`config.mk`:
```
export PLATFORM = asap7
export DESIGN_NAME = mmcm_reset_sequencer
export DESIGN_NICKNAME = d
export VERILOG_FILES = /design/src/rtl/mmcm_seq_pkg.sv /design/src/rtl/sync2_ff.sv /design/src/rtl/mmcm_reset_sequencer.sv
export SDC_FILE = /design/constraint.sdc
export NUM_CORES = 1
export LEC_CHECK = 0
export ABC_AREA = 1
export BUFFER_PORTS_ARGS = -buffer_cell BUFx2_ASAP7_75t_R
export CAP_MARGIN = 5
export CORE_ASPECT_RATIO = 0.5
export CORE_MARGIN = 3
export CORE_UTILIZATION = 61
export CORNER = WC
export DETAILED_ROUTE_END_ITERATION = 12
export GPL_TIMING_DRIVEN = 0
export PLACE_DENSITY = 0.89
export SYNTH_ARGS = -nofsm -noshare
export SYNTH_HDL_FRONTEND = slang
export SYNTH_SLANG_ARGS = --single-unit
```
`constraint.sdc`:
```
# times in ps, capacitances in fF
create_clock -name clk -period 558 [get_ports clk]
set_input_delay 55.8 -clock clk [delete_from_list [all_inputs] [get_ports clk]]
set_output_delay 55.8 -clock clk [all_outputs]
set_load 2 [all_outputs]
```
`src/rtl/mmcm_seq_pkg.sv`:
```
// rtl/mmcm_seq_pkg.sv - state encoding and counter sizing for mmcm_reset_sequencer
//   seq_state_t    : sequencer states
//   seq_cnt_width  : width of the shared phase counter ($clog2 of largest cycle count, plus 1)
package mmcm_seq_pkg;

  typedef enum logic [2:0] {
    RESET     = 3'd0,
    WAIT_LOCK = 3'd1,
    RELEASE   = 3'd2,
    READY_ST  = 3'd3,
    FAULT     = 3'd4,
    PWRDN     = 3'd5
  } seq_state_t;

  localparam logic [3:0] RETRY_SAT = 4'hF;

  function automatic int seq_cnt_width(input int a, input int b, input int c, input int d);
    int m;
    m = a;
    if (b > m) m = b;
    if (c > m) m = c;
    if (d > m) m = d;
    return $clog2(m) + 1;
  endfunction

endpackage

```
`src/rtl/sync2_ff.sv`:
```
// rtl/sync2_ff.sv - two-flop synchronizer, async active-low reset to 0
//   clk   in  destination clock
//   rst_n in  asynchronous active-low reset
//   d     in  asynchronous input
//   q     out synchronized output, lags d by two clk edges
module sync2_ff (
  input  logic clk,
  input  logic rst_n,
  input  logic d,
  output logic q
);

  logic meta;

  always_ff @(posedge clk or negedge rst_n) begin
    if (!rst_n) begin
      meta <= 1'b0;
      q    <= 1'b0;
    end else begin
      meta <= d;
      q    <= meta;
    end
  end

endmodule

```
`src/rtl/mmcm_reset_sequencer.sv`:
```
// rtl/mmcm_reset_sequencer.sv - MMCM reset/lock sequencer with lock filter, timeout and retries
//   clk          in   free-running reference clock (not an MMCM output)
//   rst_n        in   asynchronous active-low reset
//   req_rst      in   restart request; clears fault and retry count
//   req_pwrdwn   in   power down the MMCM while high
//   locked       in   MMCM LOCKED, asynchronous to clk
//   mmcm_rst     out  MMCM RST
//   mmcm_pwrdwn  out  MMCM PWRDWN
//   ready        out  clocks valid, downstream resets may release
//   fault        out  retries exhausted
//   retry_cnt    out  failed attempts in the current sequence (saturating)
module mmcm_reset_sequencer
  import mmcm_seq_pkg::*;
#(
  parameter int RST_HOLD_CYCLES     = 16,
  parameter int LOCK_FILTER_CYCLES  = 8,
  parameter int LOCK_TIMEOUT_CYCLES = 65536,
  parameter int RELEASE_CYCLES      = 4,
  parameter int MAX_RETRIES         = 3
) (
  input  logic       clk,
  input  logic       rst_n,
  input  logic       req_rst,
  input  logic       req_pwrdwn,
  input  logic       locked,
  output logic       mmcm_rst,
  output logic       mmcm_pwrdwn,
  output logic       ready,
  output logic       fault,
  output logic [3:0] retry_cnt
);

  localparam int CW = seq_cnt_width(RST_HOLD_CYCLES, LOCK_FILTER_CYCLES,
                                    LOCK_TIMEOUT_CYCLES, RELEASE_CYCLES);
  localparam int FW = $clog2(LOCK_FILTER_CYCLES) + 1;

  localparam logic [CW-1:0] HOLD_LAST    = CW'(RST_HOLD_CYCLES - 1);
  localparam logic [CW-1:0] TIMEOUT_LAST = CW'(LOCK_TIMEOUT_CYCLES - 1);
  localparam logic [CW-1:0] RELEASE_LAST = CW'(RELEASE_CYCLES - 1);
  localparam logic [FW-1:0] FILTER_LAST  = FW'(LOCK_FILTER_CYCLES - 1);
  localparam logic [3:0]    RETRY_LIMIT  = 4'(MAX_RETRIES);

  seq_state_t    state, state_n;
  logic [CW-1:0] cnt, cnt_n;
  logic [FW-1:0] filt, filt_n;
  logic [3:0]    retry_n, retry_inc;
  logic          lock_s;

  sync2_ff u_lock_sync (
    .clk   (clk),
    .rst_n (rst_n),
    .d     (locked),
    .q     (lock_s)
  );

  always_comb begin
    state_n   = state;
    cnt_n     = cnt + 1'b1;
    filt_n    = '0;
    retry_n   = retry_cnt;
    retry_inc = (retry_cnt == RETRY_SAT) ? retry_cnt : retry_cnt + 4'd1;

    if (req_pwrdwn) begin
      state_n = PWRDN;
      cnt_n   = '0;
    end else if (req_rst) begin
      // Held high this re-enters RESET every cycle, restarting the hold count.
      state_n = RESET;
      cnt_n   = '0;
      retry_n = '0;
    end else begin
      unique case (state)
        RESET: begin
          if (cnt == HOLD_LAST) begin
            state_n = WAIT_LOCK;
            cnt_n   = '0;
          end
        end
        WAIT_LOCK: begin
          // Lock acceptance is tested before the timeout on the same lock_s
          // sample, so a lock completing on the last timeout cycle wins.
          if (lock_s && (filt == FILTER_LAST)) begin
            state_n = RELEASE;
            cnt_n   = '0;
          end else if (cnt == TIMEOUT_LAST) begin
            retry_n = retry_inc;
            cnt_n   = '0;
            // >= also catches a count already at the limit, e.g. after a
            // power-down taken out of FAULT, which does not clear it.
            state_n = (retry_inc >= RETRY_LIMIT) ? FAULT : RESET;
          end else begin
            filt_n = lock_s ? filt + 1'b1 : '0;
          end
        end
        RELEASE: begin
          if (!lock_s) begin
            state_n = RESET;
            cnt_n   = '0;
          end else if (cnt == RELEASE_LAST) begin
            state_n = READY_ST;
            cnt_n   = '0;
            retry_n = '0;
          end
        end
        READY_ST: begin
          cnt_n = '0;
          if (!lock_s) state_n = RESET;
        end
        FAULT: begin
          cnt_n = '0;
        end
        PWRDN: begin
          cnt_n   = '0;
          state_n = RESET;
        end
        default: begin
          state_n = RESET;
          cnt_n   = '0;
        end
      endcase
    end
  end

  // Outputs are decoded from the next state so they line up with the state register.
  always_ff @(posedge clk or negedge rst_n) begin
    if (!rst_n) begin
      state       <= RESET;
      cnt         <= '0;
      filt        <= '0;
      retry_cnt   <= '0;
      mmcm_rst    <= 1'b1;
      mmcm_pwrdwn <= 1'b0;
      ready       <= 1'b0;
      fault       <= 1'b0;
    end else begin
      state       <= state_n;
      cnt         <= cnt_n;
      filt        <= filt_n;
      retry_cnt   <= retry_n;
      mmcm_rst    <= (state_n == RESET) || (state_n == FAULT) || (state_n == PWRDN);
      mmcm_pwrdwn <= (state_n == PWRDN);
      ready       <= (state_n == READY_ST);
      fault       <= (state_n == FAULT);
    end
  end

endmodule

```
Word-level counts from Yosys, hierarchy flattened:

Index checks and enable logic that the tools add are counted.

* register bits after elaboration: 34
* output and inout bits: 8
* word-level logic and storage cells: 69

* $lt $le $gt $ge: 1
* muxes and demuxes: 31
* eq/ne operators: 16
* add/sub/neg operators: 3
* reductions and logical operators: 7
* bitwise logic cells: 1

Operators with widths (number)
* 17-bit two-way mux: 7
* 17-bit one-hot mux with 3 select lines: 1
* 4-bit two-way mux: 12
* 3-bit two-way mux: 9
* 17-bit by 1-bit adder with 17-bit output (second input constant): 1
* 17-bit by 16-bit == test with 1-bit output (second input constant): 1
* 17-bit by 2-bit == test with 1-bit output (second input constant): 1
* 17-bit by 4-bit == test with 1-bit output (second input constant): 1
* 3-bit one-hot mux with 5 select lines: 1
* 3-bit by 2-bit == test with 1-bit output (second input constant): 3
* 3-bit == test (second input constant): 3
* 3-bit != test (second input constant): 3
* 4-bit by 1-bit adder with 4-bit output (second input constant): 2
* 4-bit one-hot mux with 2 select lines: 1
* 3-bit zero test: 2
* 6-bit AND reduction: 1
* 4-bit by 3-bit == test with 1-bit output (second input constant): 1
* 4-bit == test (second input constant): 1
* 4-bit by 2-bit >= comparator with 1-bit output (second input constant): 1
* 3-bit by 1-bit == test with 1-bit output (second input constant): 1
* 3-bit by 2-bit != test with 1-bit output (second input constant): 1
* 3-bit nonzero test: 1
* 1-bit logical OR: 2
* 1-bit logical AND: 1
* 1-bit NOT: 1

Longest topological paths before layout:

Gate-level depths: netlist of the first run.

* word-level depth: 12
* mapped depth: 10
* gate-level depth less buffers: 9

Modules after synthesis:

From an unflattened synthesis of the first run, not the netlist that was laid out.

* cell total of the unflattened synthesis: 212
* area, all modules: 30.749 sq um

Modules (own cells, without submodules)
* mmcm_reset_sequencer: seq. area each 12.131 sq um, cells each 207, instances 1, area each 29.802 sq um
* sync2_ff: seq. area each 0.758 sq um, cells each 5, instances 1, area each 0.948 sq um

Worst setup path before layout of the first run:

Ideal clock, no wire load.

* kind: register to register
* start point: register cnt[2]
* end point: register cnt[10]
* period minus slack after synthesis: 449.9 ps
* setup slack: 108.1 ps
* stages on the path, launching flop included: 10
* data arrival time: 414.8 ps
* cells stage by stage: DFFASRHQNx1 -> NOR2x2 -> NAND2x2 -> NOR3x2 -> NAND3x2 -> NAND2x2 -> INVx3 -> OAI21x1 -> BUFx12f -> NOR2x2

* word-level cells in the longest chain between the ends: 6
* elaborated cells between the ends (all ways): 12
* classes of those cells: 1 x add/sub; 3 x eq/ne; 8 x mux

RTL lines
* start, declared: line mmcm_reset_sequencer.sv:44 `logic [CW-1:0] cnt, cnt_n;`
* start signal, assigned: line mmcm_reset_sequencer.sv:137 `cnt <= cnt_n;`
* 17-bit by 1-bit adder with 17-bit output, or another cell as far along: line mmcm_reset_sequencer.sv:58 `cnt_n = cnt + 1'b1;`
* 17-bit two-way mux, on equally long branches: line mmcm_reset_sequencer.sv:99, mmcm_reset_sequencer.sv:85
* 17-bit two-way mux, on equally long branches: line mmcm_reset_sequencer.sv:96, mmcm_reset_sequencer.sv:82
* 17-bit one-hot mux with 3 select lines *: line mmcm_reset_sequencer.sv:72 `unique case (state)`
* 17-bit two-way mux *: line mmcm_reset_sequencer.sv:66 `end else if (req_rst) begin`
* 17-bit two-way mux *: line mmcm_reset_sequencer.sv:63 `if (req_pwrdwn) begin`
* via cnt_n[10]: line mmcm_reset_sequencer.sv:44

Mark *: on every way through the listed nets, which the timed path passes. The rest lies on a longest branch.
A chain may end at the register's enable or synchronous reset.

Worst setup path after layout of the first run:

* start point: register cnt[2]
* end point: register cnt[11]

Same word-level chain as after synthesis.

==> flow_summary.json, run 1 <==
{
  "first_global_vias": 1847,
  "ys_ff_latch": 34,
  "power_density_nw_per_um2": 2330,
  "intPower_mw": 0.0549,
  "ys_async_sr_fraction": 1.00,
  "dr_total_vias": 1974,
  "m2_length_um": 183,
  "cts_setup_buffers": 0,
  "power_frac_comb": 0.214,
  "drc": 0,
  "tritoncts": "built",
  "core_region_area_um2": 49.6,
  "start_util": 0.649,
  "clk_pin_slew_ps": 46,
  "ctsResizeCount": 0,
  "finalCriticalPeriod_ps": 490,
  "power.switching_mw": 0.0296,
  "stdcell_count": 322,
  "maxCapViolCount": 0,
  "max_slew.worst_pin.slew_ps": 226,
  "slew_viol_final": 0,
  "portBuffers": 12,
  "place_inst": 312,
  "yosysWarnings": 1,
  "finalHoldViolations": 0,
  "die_y_um": 11.1,
  "synthesis.area_um2": 32.2,
  "ys.flop_type": "DFFASRHQNx1",
  "finalClockSkew_ps": 7.75,
  "m4_wirelength_um": 47,
  "crit_required_ps": 606,
  "ioPinCount": 13,
  "swShare": 0.348,
  "die-width_um": 16.3,
  "cts_buffers": 5,
  "rsz0062_at_grt": "false",
  "grt_max_degree": 35,
  "drt_iter0_drc": 30,
  "syn_inst": 231,
  "yosysUniqueCellTypes": 28,
  "vdd_drop_max_uv": 1290,
  "seqPwrFrac": 0.445,
  "cts.sinks": 34,
  "cp.arrival_ps": 538,
  "dieArea_um2": 181,
  "p_clk_frac": 0.341,
  "n_fill_cell": 249,
  "crit_fanout": 10,
  "ant_nets": 0,
  "wl_m3_um": 253,
  "avgViaCountPerCell": 6.13,
  "dp_hpwl_um": 394,
  "pre_cts_slack_ps": 73.4,
  "clk_latency_ps": 76,
  "wl_per_cell_um": 1.54,
  "cts_max_level": 2,
  "gr-total-overflow": 0,
  "path_class": "reg -> reg",
  "diodes": 0,
  "layout.nets": 292,
  "placed_area_um2": 35.6,
  "cts_buffer_depth": 2,
  "finalCritPeriodShare": 0.879,
  "fin_ws_ps": 67.7,
  "dr.pass1.iters": 4,
  "fin_area_um2": 36.4,
  "endpoint_kind": "flip-flop",
  "fmax_ghz": 2.04,
  "drive_gt1_frac": 0.262,
  "slew_headroom": 0.295,
  "routed_wl_um": 495,
  "tns_ps": 0,
  "cts_root_buf": "BUFx2",
  "place_congestion": 0.522,
  "setup_viol": 0,
  "avgSynthCellArea_um2": 0.139,
  "status": "complete, no violations",
  "hp-class": "in -> reg",
  "area_delta_synth_final_pct": 13.0,
  "rows": 18,
  "crit_path_start_kind": "flip-flop",
  "leakage_nw": 354,
  "grt_use_total": 0.0344,
  "grt_pass1_wl_um": 839,
  "yosysSeqAreaShare": 0.400
}
[worst max-delay path, cell delays in order (launching register included)]
cell	delay [ps]
DFFASRHQNx1	128
NOR2x2	37
NAND2x2	42
NOR3x2	40
NAND3x2	41
NAND2x2	28
INVx3	18
OAI21x1	51
BUFx12f	57
NOR2x2	16
[metrics by stage]
step	power [mW]	hold slack [ps]	util
finish	0.0849	11.6	0.734
global route	0.0879	10.4	0.734
CTS	0.0852	12.7	0.734
detailed placement	0.0567	62.8	0.717
global placement	0.0565	62.6	0.717
floorplan	0.0524	13.0	-
[layout by cell type (no fill, tap or decap), types with 6 or more instances in the layout]
cell / n
OAI21x1: 14
DFFASRHQNx1: 34
AND3x1: 12
NOR2x2: 14
OA21x2: 7
INVx1: 40
NOR2x1: 28
TIEHIx1: 34
NAND2x1: 25
AND2x2: 7
NAND3x1: 6
BUFx2: 21
XOR2x2: 11
[power groups by stage]
stage	combinational, mW	clock (mW)	sequential, mW
2_1_floorplan	0.0137	0	0.0387
3_3_place_gp	0.0176	0	0.0389
3_5_place_dp	0.0178	0	0.0389
4_1_cts	0.0183	0.0292	0.0378
5_1_grt	0.0192	0.0308	0.0379
6_report	0.0182	0.0289	0.0378
[flip-flops by register name (all words and copies together), names as in the netlist]
register / flops
cnt: 17
filt: 4
retry_cnt: 4
state: 3
fault: 1
mmcm_pwrdwn: 1
mmcm_rst: 1
ready: 1
u_lock_sync.meta: 1
u_lock_sync.q: 1
[synth_stat cells, types with 2 or more instances]
library cell / instances / area (um2)
NOR3x1: 3 / 0.481
AND3x1: 12 / 1.05
AND2x2: 7 / 0.612
NOR2x2: 14 / 2.04
NAND2x1: 25 / 2.19
NAND3x1: 6 / 0.962
NOR2x1: 28 / 2.45
AOI21x1: 4 / 0.467
XOR2x2: 11 / 1.76
INVx1: 40 / 1.75
NAND2x2: 4 / 0.583
OA211x2: 2 / 0.233
OA21x2: 7 / 0.714
OAI21x1: 14 / 1.63
OR3x1: 4 / 0.350
AO21x1: 5 / 0.437
DFFASRHQNx1: 34 / 12.9
[per-layer routing]
| metal | share of wire | global-route usage | up-vias |
|---|---|---|---|
| M7 | 0 | 0 | - |
| M4 | 0.095 | 0.0142 | 14 |
| M2 | 0.37 | 0.0762 | 1080 |
| M6 | 0 | 0 | 0 |
| M1 | - | - | 786 |
| M5 | 0.022 | 0.00760 | 0 |
| M3 | 0.51 | 0.0683 | 94 |
[layout make-up]
class | instances | area, um2 | share of cell area
plain buffers | 2 | 0.350 | 0.00961
clock buffers | 6 | 0.539 | 0.0148
inverters | 42 | 1.88 | 0.0517
multi-input cells | 152 | 17.0 | 0.468
flip-flops and latches | 34 | 12.9 | 0.354
well taps | 36 | 1.05 | 0.0288
tie cells | 34 | 1.49 | 0.0408
repair buffers | 16 | 1.17 | 0.0320
[cell families (layout without fill, tap and decap cells)]
kind of cell	Yosys count	count (layout)	synth area share
DFF	34	34	0.400
and+or+nand+nor	107	107	0.357
buffers and inverters	44	66	0.0693
AOI/OAI and AO/OA	33	33	0.113
xor gates and xnor gates	12	12	0.0598
other	1	34	0.00136
[final timing paths]
check / from / to / slack, ps / cells past startpoint
setup / recovery: cnt[2] / cnt[11] / 68 / 9
hold / removal: req_pwrdwn / mmcm_pwrdwn / 12 / 2
setup reg to reg: cnt[2] / cnt[11] / 68 / 9
hold reg to reg: u_lock_sync.meta / u_lock_sync.q / 68 / 1
max in group asynchronous: rst_n / mmcm_rst / 443 / 1
min in group asynchronous: rst_n / mmcm_pwrdwn / 15 / 1
[timing repair]
action / CTS / global route
endpoints found under the hold margin: 3 / 0
endpoints found under the setup margin: 0 / 0
hold buffers: 4 / 0
Note: power is estimated with default switching activity, not from simulation.
==> inputs of run 2 (changes only) <==
--- a/config.mk
+++ b/config.mk
@@ -5,16 +5,15 @@
 export SDC_FILE = /design/constraint.sdc
 export NUM_CORES = 1
 export LEC_CHECK = 0
-export ABC_AREA = 1
 export BUFFER_PORTS_ARGS = -buffer_cell BUFx2_ASAP7_75t_R
 export CAP_MARGIN = 5
 export CORE_ASPECT_RATIO = 0.5
 export CORE_MARGIN = 3
-export CORE_UTILIZATION = 61
+export CORE_UTILIZATION = 60
 export CORNER = WC
 export DETAILED_ROUTE_END_ITERATION = 12
 export GPL_TIMING_DRIVEN = 0
-export PLACE_DENSITY = 0.89
+export PLACE_DENSITY = 0.88
 export SYNTH_ARGS = -nofsm -noshare
 export SYNTH_HDL_FRONTEND = slang
 export SYNTH_SLANG_ARGS = --single-unit
==> flow_summary.json, run 2 <==
{
  "yosysUniqueCellTypes": 31,
  "place_congestion": 0.539,
  "drc": 0,
  "finalCritPeriodShare": 1.00,
  "yosysSeqAreaShare": 0.495,
  "ys_ff_latch": 34,
  "ys.flop_type": "DFFASRHQNx1",
  "first_global_vias": 1597,
  "m2_length_um": 176,
  "layout.nets": 250,
  "area_delta_synth_final_pct": 21.6,
  "synth_compound_area_frac": 0.131,
  "ys_async_sr_fraction": 1.00,
  "finalHoldViolations": 0,
  "cts_buffer_depth": 2,
  "crit_required_ps": 606,
  "wl_m3_um": 225,
  "synth_fa_ha_area_frac": 0,
  "ys_top_cells_by_count": "DFFASRHQNx1, INVx1, AND3x1",
  "dieArea_um2": 163,
  "fin_ws_ps": -1.19,
  "portBuffers": 12,
  "endpoint_kind": "flip-flop",
  "cts_buffers": 5,
  "slew_viol_final": 0,
  "grt.busiest_layer": "M2",
  "tritoncts": "built",
  "yosysWarnings": 1,
  "regToRegStartpoint": "cnt[1]",
  "groute.layer.m4.usage": 0.00897,
  "top_register": "cnt",
  "diodes": 0,
  "layout_common_cells": "BUFx2, DFFASRHQNx1, TIEHIx1",
  "vdd_drop_max_uv": 1280,
  "hp-class": "in -> async",
  "clk_pin_slew_ps": 48,
  "crit_slowest_cell": "DFFASRHQNx1",
  "cts_max_level": 2,
  "cp.arrival_ps": 607,
  "dr_total_vias": 1851,
  "finalCriticalPeriod_ps": 559,
  "crit_chain": "OR4x1 -> BUFx6f -> OR5x1 -> OR4x1 -> BUFx3 -> OA33x2 -> OR3x1 -> INVx1",
  "fin_hold_ws_ps": 12.2,
  "rr_worst_depth": 8,
  "ant_nets": 0,
  "start_util": 0.649,
  "startpoint": "cnt[1]",
  "crit_path_start_kind": "flip-flop",
  "yosysTopAreaCell": "DFFASRHQNx1",
  "wl_per_cell_um": 1.67,
  "slew_headroom": 0.320,
  "violations": "setup timing",
  "finalClockSkew_ps": 7.52,
  "crit_path_max_incr_delay_ps": 104,
  "grt_use_total": 0.0335,
  "gr-total-overflow": 0,
  "path_class": "reg -> reg",
  "rr_endpoint": "fault",
  "setup_viol": 1,
  "cts.sinks": 34,
  "fmax_ghz": 1.79,
  "grt_max_degree": 35,
  "stdcell_count": 278,
  "rows": 16,
  "m4_wirelength_um": 46,
  "synth_comb_area_leader": "simple AND/OR/NAND/NOR gates",
  "power_density_nw_per_um2": 2860,
  "r2r_slack_ps": -1,
  "crit_path_frequent_cell": "OR4x1",
  "ioPinCount": 13,
  "drive_gt1_frac": 0.346,
  "leakage_nw": 348,
  "avgSynthCellArea_um2": 0.151,
  "dp_hpwl_um": 332,
  "synth_top_area_share": 0.495,
  "clk_latency_ps": 76,
  "status": "complete, but fails checks",
  "grt.m3_usage": 0.0635,
  "maxCapViolCount": 0,
  "dr.pass1.iters": 3,
  "synthesis.area_um2": 26.1,
  "largest_reg_flops": 17,
  "yosysMostFrequentCell": "DFFASRHQNx1",
  "yosys.area_share.xor_xnor": 0.0308,
  "drt_iter0_drc": 61,
  "placed_area_um2": 29.3,
  "grt_pass1_wl_um": 728,
  "syn_inst": 173,
  "gr-usage-m2": 0.0795,
  "fin_area_um2": 31.7,
  "die-width_um": 15.3,
  "final_common_cell": "BUFx2",
  "reg.largest.list": "cnt x17, filt x4, retry_cnt x4",
  "cts_root_buf": "BUFx2",
  "worstSetupEndpoint": "fault",
  "crit_fanout": 6,
  "routed_wl_um": 465,
  "die_y_um": 10.7,
  "max_slew.worst_pin.slew_ps": 218,
  "place_inst": 250,
  "core_region_area_um2": 40.1,
  "synthTopCellsByArea": "DFFASRHQNx1, AND3x1, AND2x2",
  "avgViaCountPerCell": 6.66,
  "yosys.area_share.simple": 0.299
}
[run 2: worst max-delay path, delay by kind of cell (launching register included)]
family / cells / cell delay [ps]
and+or+nand+nor: 4 / 281
AOI/OAI and AO/OA: 1 / 62
buffers and inverters: 3 / 83
DFF: 1 / 104
[run 2: worst min path at each step]
| stage | startpoint | end | depth (start not counted) |
|---|---|---|---|
| finish | rst_n | ready | 1 |
| floorplan | rst_n | mmcm_rst | 0 |
| detailed placement | locked | u_lock_sync.meta | 1 |
| global route | req_pwrdwn | mmcm_pwrdwn | 2 |
| global placement | locked | u_lock_sync.meta | 1 |
| CTS | req_pwrdwn | mmcm_pwrdwn | 2 |
[run 2: kinds of logic after synthesis]
group,Yosys count
AO/OA/AOI/OAI,29
XOR/XNOR,5
other,1
AND/OR/NAND/NOR,82
flip-flops,34
buffers and inverters,22
[run 2: final cells by class]
type                            count  area, um2
Multi-Input combinational cell    116       12.0
Buffer                              2      0.292
Inverter                           20      0.875
Fill cell                         171       8.44
Sequential cell                    34       12.9
Tap cell                           32      0.933
Tie cell                           34       1.49
Timing Repair Buffer               32       2.36
Clock buffer                        8      0.816
[run 2: report_power, final]
group | switching (mW) | internal (mW)
sequential | 0.00216 | 0.0366
clock | 0.0177 | 0.0190
combinational | 0.00850 | 0.00639
[run 2: layer usage]
layer  share of wire  vias to the layer above
M6                 0                        0
M3              0.48                      122
M2              0.38                     1006
M1                 -                      707
M5             0.034                        0
M4             0.099                       16
M7                 0                        -
[run 2: what timing repair did]
action | in CTS | in global routing
hold buffers | 4 | 0
endpoints found under the setup margin | 16 | 12
setup buffers | 4 | 11
hold endpoints to repair | 3 | 0
cloned | 0 | 1
pin swaps | 0 | 5
gates resized for setup | 0 | 2
[run 2: through the flow]
step	power [mW]	setup slack, ps	utilization	setup TNS, ps
after detailed placement	0.0546	-26.1	0.730	-294
after global placement	0.0541	-21.8	0.730	-229
after CTS	0.0909	6.53	0.765	0
after floorplan	0.0500	6.31	-	0
after global routing	0.0945	-14.0	0.790	-23.6
final	0.0908	-1.19	0.790	-1.19
==> inputs of run 3 (changes only) <==
--- a/config.mk
+++ b/config.mk
@@ -7,13 +7,16 @@
 export LEC_CHECK = 0
 export BUFFER_PORTS_ARGS = -buffer_cell BUFx2_ASAP7_75t_R
 export CAP_MARGIN = 5
+export CELL_PAD_IN_SITES_DETAIL_PLACEMENT = 1
+export CELL_PAD_IN_SITES_GLOBAL_PLACEMENT = 1
 export CORE_ASPECT_RATIO = 0.5
 export CORE_MARGIN = 3
-export CORE_UTILIZATION = 60
+export CORE_UTILIZATION = 49
 export CORNER = WC
 export DETAILED_ROUTE_END_ITERATION = 12
 export GPL_TIMING_DRIVEN = 0
-export PLACE_DENSITY = 0.88
+export PLACE_DENSITY = 0.87
+export SETUP_SLACK_MARGIN = 10.0
 export SYNTH_ARGS = -nofsm -noshare
 export SYNTH_HDL_FRONTEND = slang
 export SYNTH_SLANG_ARGS = --single-unit
==> flow_summary.json, run 3 (same netlist as run 2, synthesis figures left out) <==
{
  "cp.arrival_ps": 582,
  "finalCritPeriodShare": 0.962,
  "rows": 18,
  "crit_fanout": 8,
  "ant_nets": 0,
  "dr.pass1.iters": 2,
  "placed_area_um2": 29.4,
  "routed_wl_um": 502,
  "fmax_ghz": 1.86,
  "rr_endpoint": "retry_cnt[2]",
  "grt.busiest_layer": "M2",
  "reg.largest.list": "cnt x17, filt x4, retry_cnt x4",
  "core_region_area_um2": 49.9,
  "die-width_um": 16.3,
  "endpoint_kind": "flip-flop",
  "grt_pass1_wl_um": 828,
  "tritoncts": "built",
  "cts_max_level": 2,
  "grt_max_degree": 35,
  "cts_buffer_depth": 2,
  "cts_root_buf": "BUFx2",
  "crit_required_ps": 604,
  "groute.layer.m4.usage": 0.00927,
  "rsz0062_at_grt": "false",
  "power_density_nw_per_um2": 2900,
  "layout.nets": 246,
  "gr-total-overflow": 0,
  "drc": 0,
  "gr-usage-m2": 0.0766,
  "fin_area_um2": 31.4,
  "pre_cts_slack_ps": -27.9,
  "max_slew.worst_pin.slew_ps": 227,
  "vdd_drop_max_uv": 1410,
  "hp-class": "in -> async",
  "slew_viol_final": 0,
  "finalCriticalPeriod_ps": 537,
  "layout_common_cells": "DFFASRHQNx1, TIEHIx1, BUFx2",
  "fin_ws_ps": 21.1,
  "path_class": "reg -> reg",
  "grt.m3_usage": 0.0693,
  "grt_use_total": 0.0348,
  "ioPinCount": 13,
  "start_util": 0.523,
  "power_mw": 0.0911,
  "avgViaCountPerCell": 6.50,
  "diodes": 0,
  "maxCapViolCount": 0,
  "cts_buffers": 5,
  "r2r_slack_ps": 21,
  "rr_worst_depth": 7,
  "status": "complete, no violations",
  "largest_reg_flops": 17,
  "wl_per_cell_um": 1.81,
  "clk_latency_ps": 77,
  "leakage_nw": 340,
  "regToRegStartpoint": "cnt[2]",
  "portBuffers": 12,
  "die_y_um": 11.2,
  "finalHoldViolations": 0,
  "dieArea_um2": 182,
  "area_delta_synth_final_pct": 20.7,
  "drt_iter0_drc": 31,
  "slew_headroom": 0.291,
  "first_global_vias": 1778,
  "dp_hpwl_um": 376,
  "place_congestion": 0.517,
  "finalClockSkew_ps": 7.19,
  "drive_gt1_frac": 0.331,
  "top_register": "cnt",
  "clk_pin_slew_ps": 47,
  "dr_total_vias": 1807,
  "crit_path_start_kind": "flip-flop",
  "cts.sinks": 34,
  "setup_viol": 0
}
==> run 3: how the worst max path moves through the flow <==
stage | slack [ps] | end | cells past startpoint | start
3_3_place_gp | -25 | cnt[13] | 8 | cnt[0]
3_5_place_dp | -28 | cnt[13] | 8 | cnt[0]
6_report | 21 | retry_cnt[2] | 7 | cnt[2]
5_1_grt | 9 | fault | 7 | cnt[0]
2_1_floorplan | 6 | retry_cnt[2] | 7 | cnt[0]
4_1_cts | 16 | cnt[13] | 8 | cnt[0]
==> run 3: area by class of cell <==
type                       instances  area, um2
buffer                             2      0.233
clock buffer                       8      0.816
fill                             367       18.4
inverter                          20      0.875
multi-input combinational        116       12.0
sequential                        34       12.9
tap                               36       1.05
tie                               34       1.49
timing repair buffer              28       2.08
==> run 3: through the flow <==
stage                     instances  hold WS (ps)  utilization  TNS [ps]
after global placement          254          62.6        0.590      -260
after floorplan                 206          13.0            -         0
after global routing            278          5.72        0.631         0
final                           278          12.5        0.631         0
after CTS                       273          10.5        0.623         0
after detailed placement        254          63.4        0.590      -313
==> run 3: what timing repair did <==
item / CTS / global route
endpoints found under the hold margin: 3 / 0
hold buffers: 4 / 0
resized for setup: 0 / 2
setup buffers: 7 / 4
setup endpoints to repair: 18 / 12
pin swaps: 1 / 2
gates cloned: 0 / 1
==> run 3: report_power, final <==
group,switching (mW),total (mW),internal (mW)
Combinational,0.00856,0.0154,0.00659
Clock,0.0177,0.0368,0.0190
Sequential,0.00226,0.0389,0.0366
Total,0.0286,0.0911,0.0622
==> run 3: per-layer routing <==
metal,wire [um],share of wire
M2,195,0.39
M3,254,0.51
M4,36,0.072
M5,17,0.034
M6,0,0
M7,0,0
==> run 3: worst max-delay path, cell delays in order, from the launching register on <==
cell	delay, ps
DFFASRHQNx1	105
OR4x1	61
BUFx3	40
OR5x1	91
OR5x1	80
AO211x2	52
OR3x1	51
AOI22x1	23
